==> src/rtl/mux2_arb_pkg.sv <==
// Shared FSM state encoding for the two-source round-robin packet arbiter.
package mux2_arb_pkg;

  typedef enum logic [1:0] {
    IDLE    = 2'd0,
    GRANT_A = 2'd1,
    GRANT_B = 2'd2
  } state_t;

endpackage

==> src/rtl/mux2_sel.sv <==
// WIDTH-wide 2:1 select, combinational; B is chosen only when both selects are high.
module mux2_sel #(
  parameter int WIDTH = 8
) (
  input  logic             sel_b1,
  input  logic             sel_b2,
  input  logic [WIDTH-1:0] a,
  input  logic [WIDTH-1:0] b,
  output logic [WIDTH-1:0] y
);

  always_comb begin
    if (sel_b1 && sel_b2) y = b;
    else                  y = a;
  end

endmodule

==> src/rtl/mux2_rr_arbiter.sv <==
// Packet-locked round-robin merge of two streams; one-cycle registered output,
// one IDLE bubble per packet, source ready follows the output register's free slot.
module mux2_rr_arbiter
  import mux2_arb_pkg::*;
#(
  parameter int WIDTH = 8,
  parameter int CNT_W = 16
) (
  input  logic             clk,
  input  logic             areset_n,
  input  logic             a_valid,
  input  logic             a_last,
  input  logic [WIDTH-1:0] a_data,
  output logic             a_ready,
  input  logic             b_valid,
  input  logic             b_last,
  input  logic [WIDTH-1:0] b_data,
  output logic             b_ready,
  output logic             out_valid,
  output logic             out_last,
  output logic [WIDTH-1:0] out_data,
  input  logic             out_ready,
  output logic             sel_b1,
  output logic             sel_b2,
  output logic [CNT_W-1:0] pkt_count
);

  state_t           state;
  logic             ptr;
  logic             slot_free;
  logic             acc;
  logic             acc_last;
  logic [WIDTH-1:0] mux_data;
  logic             mux_last;

  assign slot_free = !out_valid || out_ready;
  assign a_ready   = (state == GRANT_A) && slot_free;
  assign b_ready   = (state == GRANT_B) && slot_free;
  assign sel_b1    = (state == GRANT_B);
  assign sel_b2    = (state == GRANT_B);

  mux2_sel #(.WIDTH(WIDTH + 1)) u_mux (
    .sel_b1 (sel_b1),
    .sel_b2 (sel_b2),
    .a      ({a_last, a_data}),
    .b      ({b_last, b_data}),
    .y      ({mux_last, mux_data})
  );

  assign acc      = (a_valid && a_ready) || (b_valid && b_ready);
  assign acc_last = acc && mux_last;

  always_ff @(posedge clk or negedge areset_n) begin
    if (!areset_n) begin
      state     <= IDLE;
      ptr       <= 1'b0;
      out_valid <= 1'b0;
      out_last  <= 1'b0;
      out_data  <= '0;
      pkt_count <= '0;
    end else begin
      case (state)
        IDLE: begin
          if (a_valid && (!b_valid || !ptr)) state <= GRANT_A;
          else if (b_valid)                  state <= GRANT_B;
        end
        GRANT_A, GRANT_B: begin
          // Grant is held through valid gaps; only an accepted last beat releases it.
          if (acc_last) begin
            state <= IDLE;
            ptr   <= (state == GRANT_A);
          end
        end
        default: state <= IDLE;
      endcase

      if (acc) begin
        out_valid <= 1'b1;
        out_data  <= mux_data;
        out_last  <= mux_last;
      end else if (out_ready) begin
        out_valid <= 1'b0;
      end

      if (acc_last) pkt_count <= pkt_count + CNT_W'(1);
    end
  end

endmodule

==> config.mk <==
export PLATFORM = asap7
export DESIGN_NAME = mux2_rr_arbiter
export DESIGN_NICKNAME = d
export VERILOG_FILES = /design/src/rtl/mux2_arb_pkg.sv /design/src/rtl/mux2_sel.sv /design/src/rtl/mux2_rr_arbiter.sv
export SDC_FILE = /design/constraint.sdc
export NUM_CORES = 1
export LEC_CHECK = 0
export BUFFER_PORTS_ARGS = -buffer_cell BUFx4_ASAP7_75t_R
export CAP_MARGIN = 20
export CORE_MARGIN = 1
export CORE_UTILIZATION = 52
export CORNER = TC
export DETAILED_ROUTE_END_ITERATION = 12
export GPL_TIMING_DRIVEN = 0
export PLACE_DENSITY = 0.81
export SLEW_MARGIN = 20
export SYNTH_ARGS = -nofsm -noshare
export SYNTH_HDL_FRONTEND = slang
export SYNTH_SLANG_ARGS = --single-unit
==> constraint.sdc <==
# times in ps, capacitances in fF
create_clock -name clk -period 310 [get_ports clk]
set_input_delay 62 -clock clk [delete_from_list [all_inputs] [get_ports clk]]
set_output_delay 62 -clock clk [all_outputs]
set_load 2 [all_outputs]
-- Word level (Yosys, flattened, before mapping)
Cells that the tools add are included.
W data, S select, Z words.
- register bits: 29
- latch bits: 0
- RAM bits: 0
- memory bits (read-only): 0
- output and inout port bits: 30
- logic and storage cells: 35
- memories: 0
- add/subtract/negate cells: 1
- $mul: 0
- divide/modulo/power cells: 0
- $lt $le $gt $ge: 0
- equality and inequality tests: 4
- shift-type cells: 0
- muxes and demuxes: 7
- bitwise logic cells: 0
- reductions and logical operators: 17
- operators with widths (cell ; number):
    $add A16 B1 Y16 const B ; 1
    $mux W9 ; 1
    $logic_and A1 B1 Y1 ; 6
    $mux W2 ; 3
    $pmux W2 S2 ; 1
    $reduce_and A2 Y1 ; 2
    $logic_not A1 Y1 ; 3
    $logic_or A1 B1 Y1 ; 3
    $ne A3 B3 Y1 const B ; 1
    $eq A2 B1 Y1 const B ; 1
    $eq A2 B2 Y1 const B ; 1
    $logic_not A2 Y1 ; 1
    $mux W1 ; 2
    $ne A2 B2 Y1 const B ; 1
    $reduce_bool A2 Y1 ; 1
    $reduce_or A2 Y1 ; 1

-- Logic depth before layout (Yosys ltp)
Gate-level depths: netlist of run 1.
- word-level depth: 8
- gate-level depth with buffers: 6
- mapped depth without buffers: 5

-- Modules after synthesis
Synthesis of run 1 repeated with hierarchy kept, for this count alone.
- cells, all modules: 162
- area total of the unflattened synthesis: 22.978 um^2
- modules (own cells, without submodules) (module ; times used ; cells an instance ; area each (um^2) ; seq. area each (um^2)):
    mux2_rr_arbiter ; 1 ; 141 ; 20.835 ; 10.993
    mux2_sel ; 1 ; 21 ; 2.143 ; 0.000

-- Worst setup path after synthesis of run 1
Ideal clock, no wire load.
- path kind: register to output
- from: register state[1]
- to: output sel_b2
- arrival time: 211.4 ps
- required time: 248.0 ps
- setup slack: 36.6 ps
- stages on the path, launching flop included: 6
- buffers on the path: 2
- path through: DFFASRHQNx1 > INVx2 > BUFx2 > NAND2x1 > INVx1 > BUFx2
- longest elaborated chain between the ends: 1
- ends and longest elaborated chain (what ; line ; RTL):
    from (decl) ; mux2_rr_arbiter.sv:28 ; state_t state;
    from (signal assigned) ; mux2_rr_arbiter.sv:55 ; state <= IDLE;
    from (signal assigned) ; mux2_rr_arbiter.sv:64 ; if (a_valid && (!b_valid || !ptr)) state <= GRANT_A;
    from (signal assigned) ; mux2_rr_arbiter.sv:65 ; else if (b_valid) state <= GRANT_B;
    $eq A2 B2 Y1 ; n/a ;
    to (decl) ; mux2_rr_arbiter.sv:24 ; output logic sel_b2,
Every way passes these cells.

-- Worst setup path after layout of run 1
- from: register state[1]
- to: output sel_b2
- longest elaborated chain between the ends: 1
- ends and longest elaborated chain (what ; line ; RTL):
    $eq A2 B2 Y1 ; mux2_rr_arbiter.sv:40 ; assign sel_b2 = (state == GRANT_B);
Every way passes these cells.

==> out/metrics.cfg, run 1 <==
[worst_setup_path]
path_cells=INVx2, NAND2x2, INVx1, BUFx2, BUFx4
r2r_start=state[0]
cp_max_fo=11
timing.critical_path.from_type=flop
cp_top_family=buffers and inverters
reg2regPathDepth=6
cp_data_arrival_time_ps=235
r2r-end=pkt_count[8]
slowest_stage=DFFASRHQNx1
endpoint_kind=primary output
worstSetupPathType=flop to primary output
slowest_delay_ps=69
cp-startpoint=state[1]
r2r_slack_ps=22
worst-path-buf-inv=4
required_ps=248
crit_cells=5
crit_path_end=sel_b2

[layout]
fin_nets=271
final_cell_mix=BUFx4 (52), INVx1 (30), DFFASRHQNx1 (29), TIEHIx1 (29), NAND2x1 (12)
instances_no_fill=297
n_fill_cell=247
layout_commonest_cell=BUFx4
regArea_um2=11.0
drive_above_1_share=0.398
multi_input_area_um2=9.56
n_antenna_cell=0
areaGrowthSynthToFinish_pct=38.9

[pwr]
p_leak_nw=22.7
peakVddDrop_v=0.00384
fin_total_pwr_mw=0.563
pwr-share-clk=0.126
internal_power_mw=0.352
switching_share=0.374
power_density_mw_per_mm2=17900
switchingPower_mw=0.210
p_seq_frac=0.337
p_comb_frac=0.538

[clock_tree]
htreeDepth=2
cts-root-buf=BUFx2
cts.sink_count=29
clock_latency_ps=52
cts_buffers=5
clkTransAtPathRegs_ps=33
clockBufferDepth=2
cts_tree=built

[die]
die_w_um=8.59
die_h_um=8.59
ioPinCount=53
die_area_um2=73.8
coreArea_um2=42.3
rows=24
start_util=0.534

[global_route]
grt.overflow.total=0
grt.total_usage=0.0707
grt_max_degree=30
grt_pass1_wl_um=685
grt_pass1_vias=1591

[routing]
drt_pass1_iterations=3
drc=0
vias=1646
ant_nets=0
wirelength_um=405
drt_iter0_markers=16
wl_m2_um=149
vias_per_cell=5.54
route.m4.wl_um=30
wl_per_cell_um=1.36
highest_layer=M5
wl_m3_um=188

[synthesis]
syn_inst=160
yosys_register_bits=29
syn-cell-area_um2=22.6
syn_avg_cell_area_um2=0.141
yosysWarnings=1
yosysSeqAreaShare=0.486
synth.distinct_cells=21

[place]
gp_congestion=0.504
dp_hpwl_um=316
portBuffers=52
dp.cells=288

[sta]
setup-tns-final_ps=0
period_minus_slack_ps=297
finalSetupViolations=0
tightest_slew_ps=72.1
finClkSkew_ps=5.46
max_freq_mhz=3370
drv_slew=0
rsz0062_at_grt=false
fin_crit_sh=0.957
hold_viol_final=0
relSlewSlack=0.775

[hold_path]
hp-class=input pin to asynchronous set/reset pin

[job]
drv_cap=0

[outcome]
status=finished, final reports clean

==> timing repair <==
action | 4_1_cts | 5_1_grt
setup endpoints to repair | 3 | 0
setup buffers | 2 | 0
hold endpoints to repair | 0 | 0
resized for setup | 1 | 0
hold buffers | 0 | 0
==> layer usage <==
layer / track usage / vias up
M1: - / 653
M2: 0.143 / 865
M3: 0.129 / 82
M4: 0.0340 / 46
M5: 0.0437 / 0
M6: 0 / 0
M7: 0 / -
==> cell usage after synthesis <==
master | n | area share
AND2x2 | 4 | 0.015
AND3x1 | 8 | 0.031
AO21x1 | 11 | 0.043
AO221x1 | 1 | 0.0065
BUFx2 | 5 | 0.016
BUFx3 | 3 | 0.012
DFFASRHQNx1 | 29 | 0.49
INVx1 | 30 | 0.058
INVx2 | 2 | 0.0052
NAND2x1 | 13 | 0.050
NOR2x1 | 2 | 0.0077
OA211x2 | 3 | 0.015
OA21x2 | 10 | 0.045
OAI21x1 | 5 | 0.026
OR2x2 | 1 | 0.0039
OR3x1 | 9 | 0.035
OR4x1 | 7 | 0.032
OR5x1 | 3 | 0.015
TIEHIx1 | 1 | 0.0019
XNOR2x1 | 4 | 0.031
XNOR2x2 | 9 | 0.064
==> state kept, by name, indices dropped and copies added (netlist names) <==
register,cells
state,2
out_data,8
ptr,1
pkt_count,16
out_last,1
out_valid,1
==> power by group through the flow <==
stage / Clock [mW] / Sequential [mW] / Combinational, mW
final: 0.0707 / 0.189 / 0.303
after global routing: 0.0740 / 0.192 / 0.317
after CTS: 0.0717 / 0.190 / 0.305
after detailed placement: 0 / 0.195 / 0.296
after global placement: 0 / 0.194 / 0.295
after floorplan: 0 / 0.191 / 0.202
==> per-stage QoR <==
stage | util | hold slack [ps] | setup WS, ps | cell area (um^2)
4_1_cts | 0.741 | 15.9 | 12.0 | 31.4
2_1_floorplan | - | 40.8 | 36.6 | 23.8
5_1_grt | 0.741 | 14.1 | 2.28 | 31.4
3_3_place_gp | 0.721 | 65.5 | 4.35 | 30.5
3_5_place_dp | 0.721 | 65.9 | 3.73 | 30.5
6_report | 0.741 | 13.1 | 13.3 | 31.4
==> worst min path at each step <==
stage / startpoint / end / slack [ps] / cells after the start
6_report: areset_n / pkt_count[3] / 13 / 1
5_1_grt: areset_n / pkt_count[15] / 14 / 1
4_1_cts: areset_n / pkt_count[14] / 16 / 1
3_5_place_dp: out_valid / out_valid / 66 / 1
3_3_place_gp: pkt_count[15] / pkt_count[15] / 65 / 2
2_1_floorplan: areset_n / out_data[0] / 41 / 0
==> cell families (layout without fill, tap and decap cells) <==
| group | count (synthesis) | count (layout) | share of synthesized area |
|---|---|---|---|
| flops | 29 | 29 | 0.486 |
| compound gates | 30 | 30 | 0.135 |
| xor+xnor | 13 | 13 | 0.0948 |
| buf+inv | 40 | 101 | 0.0910 |
| other cells | 1 | 29 | 0.00194 |
| simple gates | 47 | 47 | 0.190 |
==> final cells by class <==
cell class | count | area share
tap | 48 | 0.0446
sequential | 29 | 0.350
tie | 29 | 0.0404
multi-input combinational | 90 | 0.305
buffer | 7 | 0.0176
clock inverter | 2 | 0.00511
inverter | 32 | 0.0455
clock buffer | 6 | 0.0172
timing repair buffer | 54 | 0.175
(Power assumes the default switching activity.)
==> run 2, diff against run 1 <==
CORE_ASPECT_RATIO = 2   (was unset)
CORE_UTILIZATION = 35   (was 52)
PLACE_DENSITY = unset   (was 0.81)
clock period = 270 ps   (was 310 ps; I/O delays follow)
==> out/metrics.cfg, run 2 (synthesized netlist as in run 1, its figures left out) <==
[outcome]
status=finished, violations left
violations=setup timing

[sta]
relSlewSlack=0.776
tightest_slew_ps=71.6
timing.final.ws_setup_ps=-7.75
fin_crit_sh=1.03
period_minus_slack_ps=278
hold_viol_final=0
finalSetupViolations=12
drv_slew=0
max_freq_mhz=3600
hold_ws_ps=8.10
setup-tns-final_ps=-62.8
rsz0062_at_grt=true
finClkSkew_ps=3.27

[place]
dp.cells=322
dp_hpwl_um=358
gp_congestion=0.485
post-place-ws_ps=-31.6
portBuffers=52

[clock_tree]
htreeDepth=2
clkTransAtPathRegs_ps=20
cts_buffers=5
cts_hold_buffers=0
clock_latency_ps=54
cts-root-buf=BUFx4
cts.sink_count=29
cts_tree=built
clockBufferDepth=2

[layout]
largest_reg_flops=16
top_register=pkt_count
instances_no_fill=342
fin_nets=282
areaGrowthSynthToFinish_pct=50.5
utilization=0.547
layout_commonest_cell=BUFx4
final_cell_mix=BUFx4 (54), INVx1 (29), DFFASRHQNx1 (29), TIEHIx1 (29), BUFx3 (14)
n_antenna_cell=0
drive_above_1_share=0.431
reg_top3=pkt_count x16, out_data x8, state x2

[worst_setup_path]
cp_data_arrival_time_ps=316
timing.critical_path.from_type=flop
worstSetupPathType=flop to flop
endpoint_kind=flop
r2r_slack_ps=-8
cp_max_fo=5
required_ps=308

[pwr]
peakVddDrop_v=0.0114
p_leak_nw=25.7
power_density_mw_per_mm2=21000

[routing]
wl_m2_um=146
wirelength_um=464
drt_iter0_markers=40
drt_pass1_iterations=2
drc=0
vias_per_cell=5.01
highest_layer=M5
route.m4.wl_um=36
wl_m3_um=239
wl_per_cell_um=1.36
vias=1714
ant_nets=0

[global_route]
grt_max_degree=30
grt_pass1_vias=1724
grt.total_usage=0.0574
grt_pass1_wl_um=758
grt.overflow.total=0

[die]
ioPinCount=53
coreArea_um2=62.2
start_util=0.364
rows=41
die_area_um2=103
die_w_um=7.68
die_h_um=13.4

[job]
drv_cap=0

[hold_path]
hp-class=input pin to asynchronous set/reset pin

[run 2: cell count changes in the layout (fill, tap and decap cells not counted), sizes merged]
cell  previous run  this run
BUF             67        78
[run 2: metal layers]
| metal | vias to the layer above | GRT usage |
|---|---|---|
| M6 | 0 | 0 |
| M3 | 97 | 0.121 |
| M7 | - | 0 |
| M5 | 0 | 0.0379 |
| M1 | 677 | - |
| M4 | 42 | 0.0191 |
| M2 | 898 | 0.102 |
[run 2: cell type report]
cell class	count	area (um^2)
Clock buffer	6	0.685
Timing Repair Buffer	65	6.72
Sequential cell	29	11.0
Tap cell	82	2.39
Multi-Input combinational cell	90	9.58
Inverter	32	1.44
Buffer	7	0.773
Fill cell	384	28.2
Clock inverter	2	0.160
Tie cell	29	1.27
[run 2: path summary, 6_finish.rpt]
check | startpoint | endpoint | cells after the start
worst max-delay path | state[0] | pkt_count[14] | 6
worst min-delay path | areset_n | pkt_count[5] | 1
worst max register to register | state[0] | pkt_count[14] | 6
worst min register to register | pkt_count[15] | pkt_count[15] | 2
max in group asynchronous | areset_n | out_data[7] | 1
min in group clk | out_ready | out_valid | 2
[run 2: repair_timing]
| action | CTS | global route |
|---|---|---|
| pin swaps | 2 | 9 |
| setup buffers | 9 | 3 |
| setup endpoints to repair | 25 | 28 |
| resized for setup | 14 | 6 |
| cloned | 0 | 1 |
[run 2: critical path, stage by stage, from the launching register on]
cell and delay, ps:
DFFASRHQNx1 67, BUFx3 29, OR3x1 30, AO221x2 44, BUFx6f 22, OR4x1 39, XNOR2x2 30
[run 2: through the flow]
stage          instance area [um^2]  total power, mW
2_1_floorplan                  23.8            0.450
3_3_place_gp                   31.5            0.566
3_5_place_dp                   31.5            0.567
4_1_cts                        33.5            0.703
5_1_grt                        34.0            0.743
6_report                       34.0            0.713
[run 2: report_power, final]
| part | internal (mW) | leakage (nW) | switching (mW) |
|---|---|---|---|
| registers | 0.178 | 5.07 | 0.0369 |
| clock network | 0.0489 | 1.01 | 0.0471 |
| logic | 0.232 | 19.7 | 0.170 |
==> run 3, diff against run 2 <==
CORE_UTILIZATION = 47   (was 35)
PLACE_DENSITY = 0.87   (was unset)
==> out/metrics.cfg, run 3 (synthesized netlist as in run 1, its figures left out) <==
[die]
start_util=0.478
rows=36
coreArea_um2=47.2
die_h_um=11.8
die_area_um2=81.5
die_w_um=6.90
ioPinCount=53

[layout]
n_fill_cell=252
areaGrowthSynthToFinish_pct=49.7
reg_top3=pkt_count x16, out_data x8, state x2
instances_no_fill=334
fin_nets=284
layout_commonest_cell=BUFx4
n_antenna_cell=0
top_register=pkt_count
fin_area_um2=33.8
largest_reg_flops=16
final_cell_mix=BUFx4 (49), INVx1 (29), DFFASRHQNx1 (29), TIEHIx1 (29), BUFx3 (16)
drive_above_1_share=0.435

[global_route]
grt_pass1_wl_um=727
grt_pass1_vias=1698
grt.total_usage=0.0683
grt.overflow.total=0
grt_max_degree=30

[sta]
drv_slew=0
timing.final.ws_setup_ps=-12.0
finClkSkew_ps=4.76
max_freq_mhz=3550
period_minus_slack_ps=282
rsz0062_at_grt=true
setup-tns-final_ps=-115
relSlewSlack=0.767
fin_crit_sh=1.04
tightest_slew_ps=74.4
finalSetupViolations=15
hold_viol_final=0

[clock_tree]
cts_tree=built
cts_buffers=5
clockBufferDepth=2
cts-root-buf=BUFx2
clkTransAtPathRegs_ps=29
htreeDepth=2
clock_latency_ps=50
cts.sink_count=29

[hold_path]
hp-class=input pin to asynchronous set/reset pin

[worst_setup_path]
worstSetupPathType=flop to flop
cp_data_arrival_time_ps=317
cp_max_fo=6
required_ps=305
timing.critical_path.from_type=flop
endpoint_kind=flop

[place]
portBuffers=52
gp_congestion=0.546
dp.cells=312
dp_hpwl_um=328
post-place-ws_ps=-27.8
post_dp_cell_area_um2=31.2

[routing]
vias=1765
drt_iter0_markers=42
vias_per_cell=5.28
ant_nets=0
wirelength_um=449
drt_pass1_iterations=3
wl_per_cell_um=1.34
drc=0

[job]
drv_cap=0

[pwr]
p_leak_nw=25.8
peakVddDrop_v=0.00903
power_density_mw_per_mm2=21300

[outcome]
violations=setup timing
status=finished, violations left

run 3: changes by cell type in the layout (fill, tap and decap cells not counted):
cell / change
BUFx12f: -1
BUFx8: +1
BUFx4: -5
BUFx10: +1
INVx2: -1
BUFx6f: +1
BUFx3: +2
BUFx2: +6
BUFx4f: -1
INVx4: -1
run 3: timing repair:
| action | in CTS | in global routing |
|---|---|---|
| hold buffers | 0 | 0 |
| pin swaps | 1 | 5 |
| gates resized for setup | 9 | 10 |
| endpoints found under the setup margin | 20 | 27 |
| gates cloned | 0 | 1 |
| setup buffers | 7 | 6 |
run 3: power by group:
group | switching, mW | total (mW) | internal, mW
clock | 0.0442 | 0.103 | 0.0588
sequential | 0.0342 | 0.212 | 0.177
combinational | 0.174 | 0.405 | 0.231
run 3: worst paths after layout:
kind,start,slack [ps],endpoint,depth (start not counted)
max in group asynchronous,areset_n,233,out_data[3],1
min,areset_n,8,pkt_count[15],1
max reg2reg,state[1],-12,pkt_count[13],6
max,state[1],-12,pkt_count[13],6
min in group clk,out_ready,17,out_valid,2
min reg2reg,out_valid,64,out_valid,1
run 3: layout make-up:
cell class                      count  area (um^2)  share of cell area
Buffer                              8        0.846              0.0250
Tap cell                           72         2.10              0.0621
Multi-Input combinational cell     90         9.58               0.283
Sequential cell                    29         11.0               0.325
Inverter                           32         1.46              0.0431
Clock buffer                        8        0.919              0.0272
Tie cell                           29         1.27              0.0375
Timing Repair Buffer               66         6.66               0.197
run 3: worst max-delay path: stages (launching register included):
cell and delay, ps:
DFFASRHQNx1 67, BUFx3 29, OR3x1 35, AO221x2 43
BUFx3 26, OR4x1 35, XNOR2x2 30
run 3: layer usage:
metal  share of wire  up-vias  wire, um  global-route usage
M7                 0        -         0                   0
M6                 0        0         0                   0
M5             0.056        0        25              0.0301
M4             0.082       29        37              0.0260
M3              0.49      118       222               0.141
M2              0.36      939       163               0.138
M1                 -      679         -                   -
run 3: through the flow:
step            util  hold slack, ps  total power, mW
3_3_place_gp   0.661            65.5            0.560
5_1_grt        0.716            5.05            0.746
2_1_floorplan      -            32.8            0.450
3_5_place_dp   0.661            65.3            0.564
6_report       0.716            7.90            0.720
4_1_cts        0.698            9.77            0.699
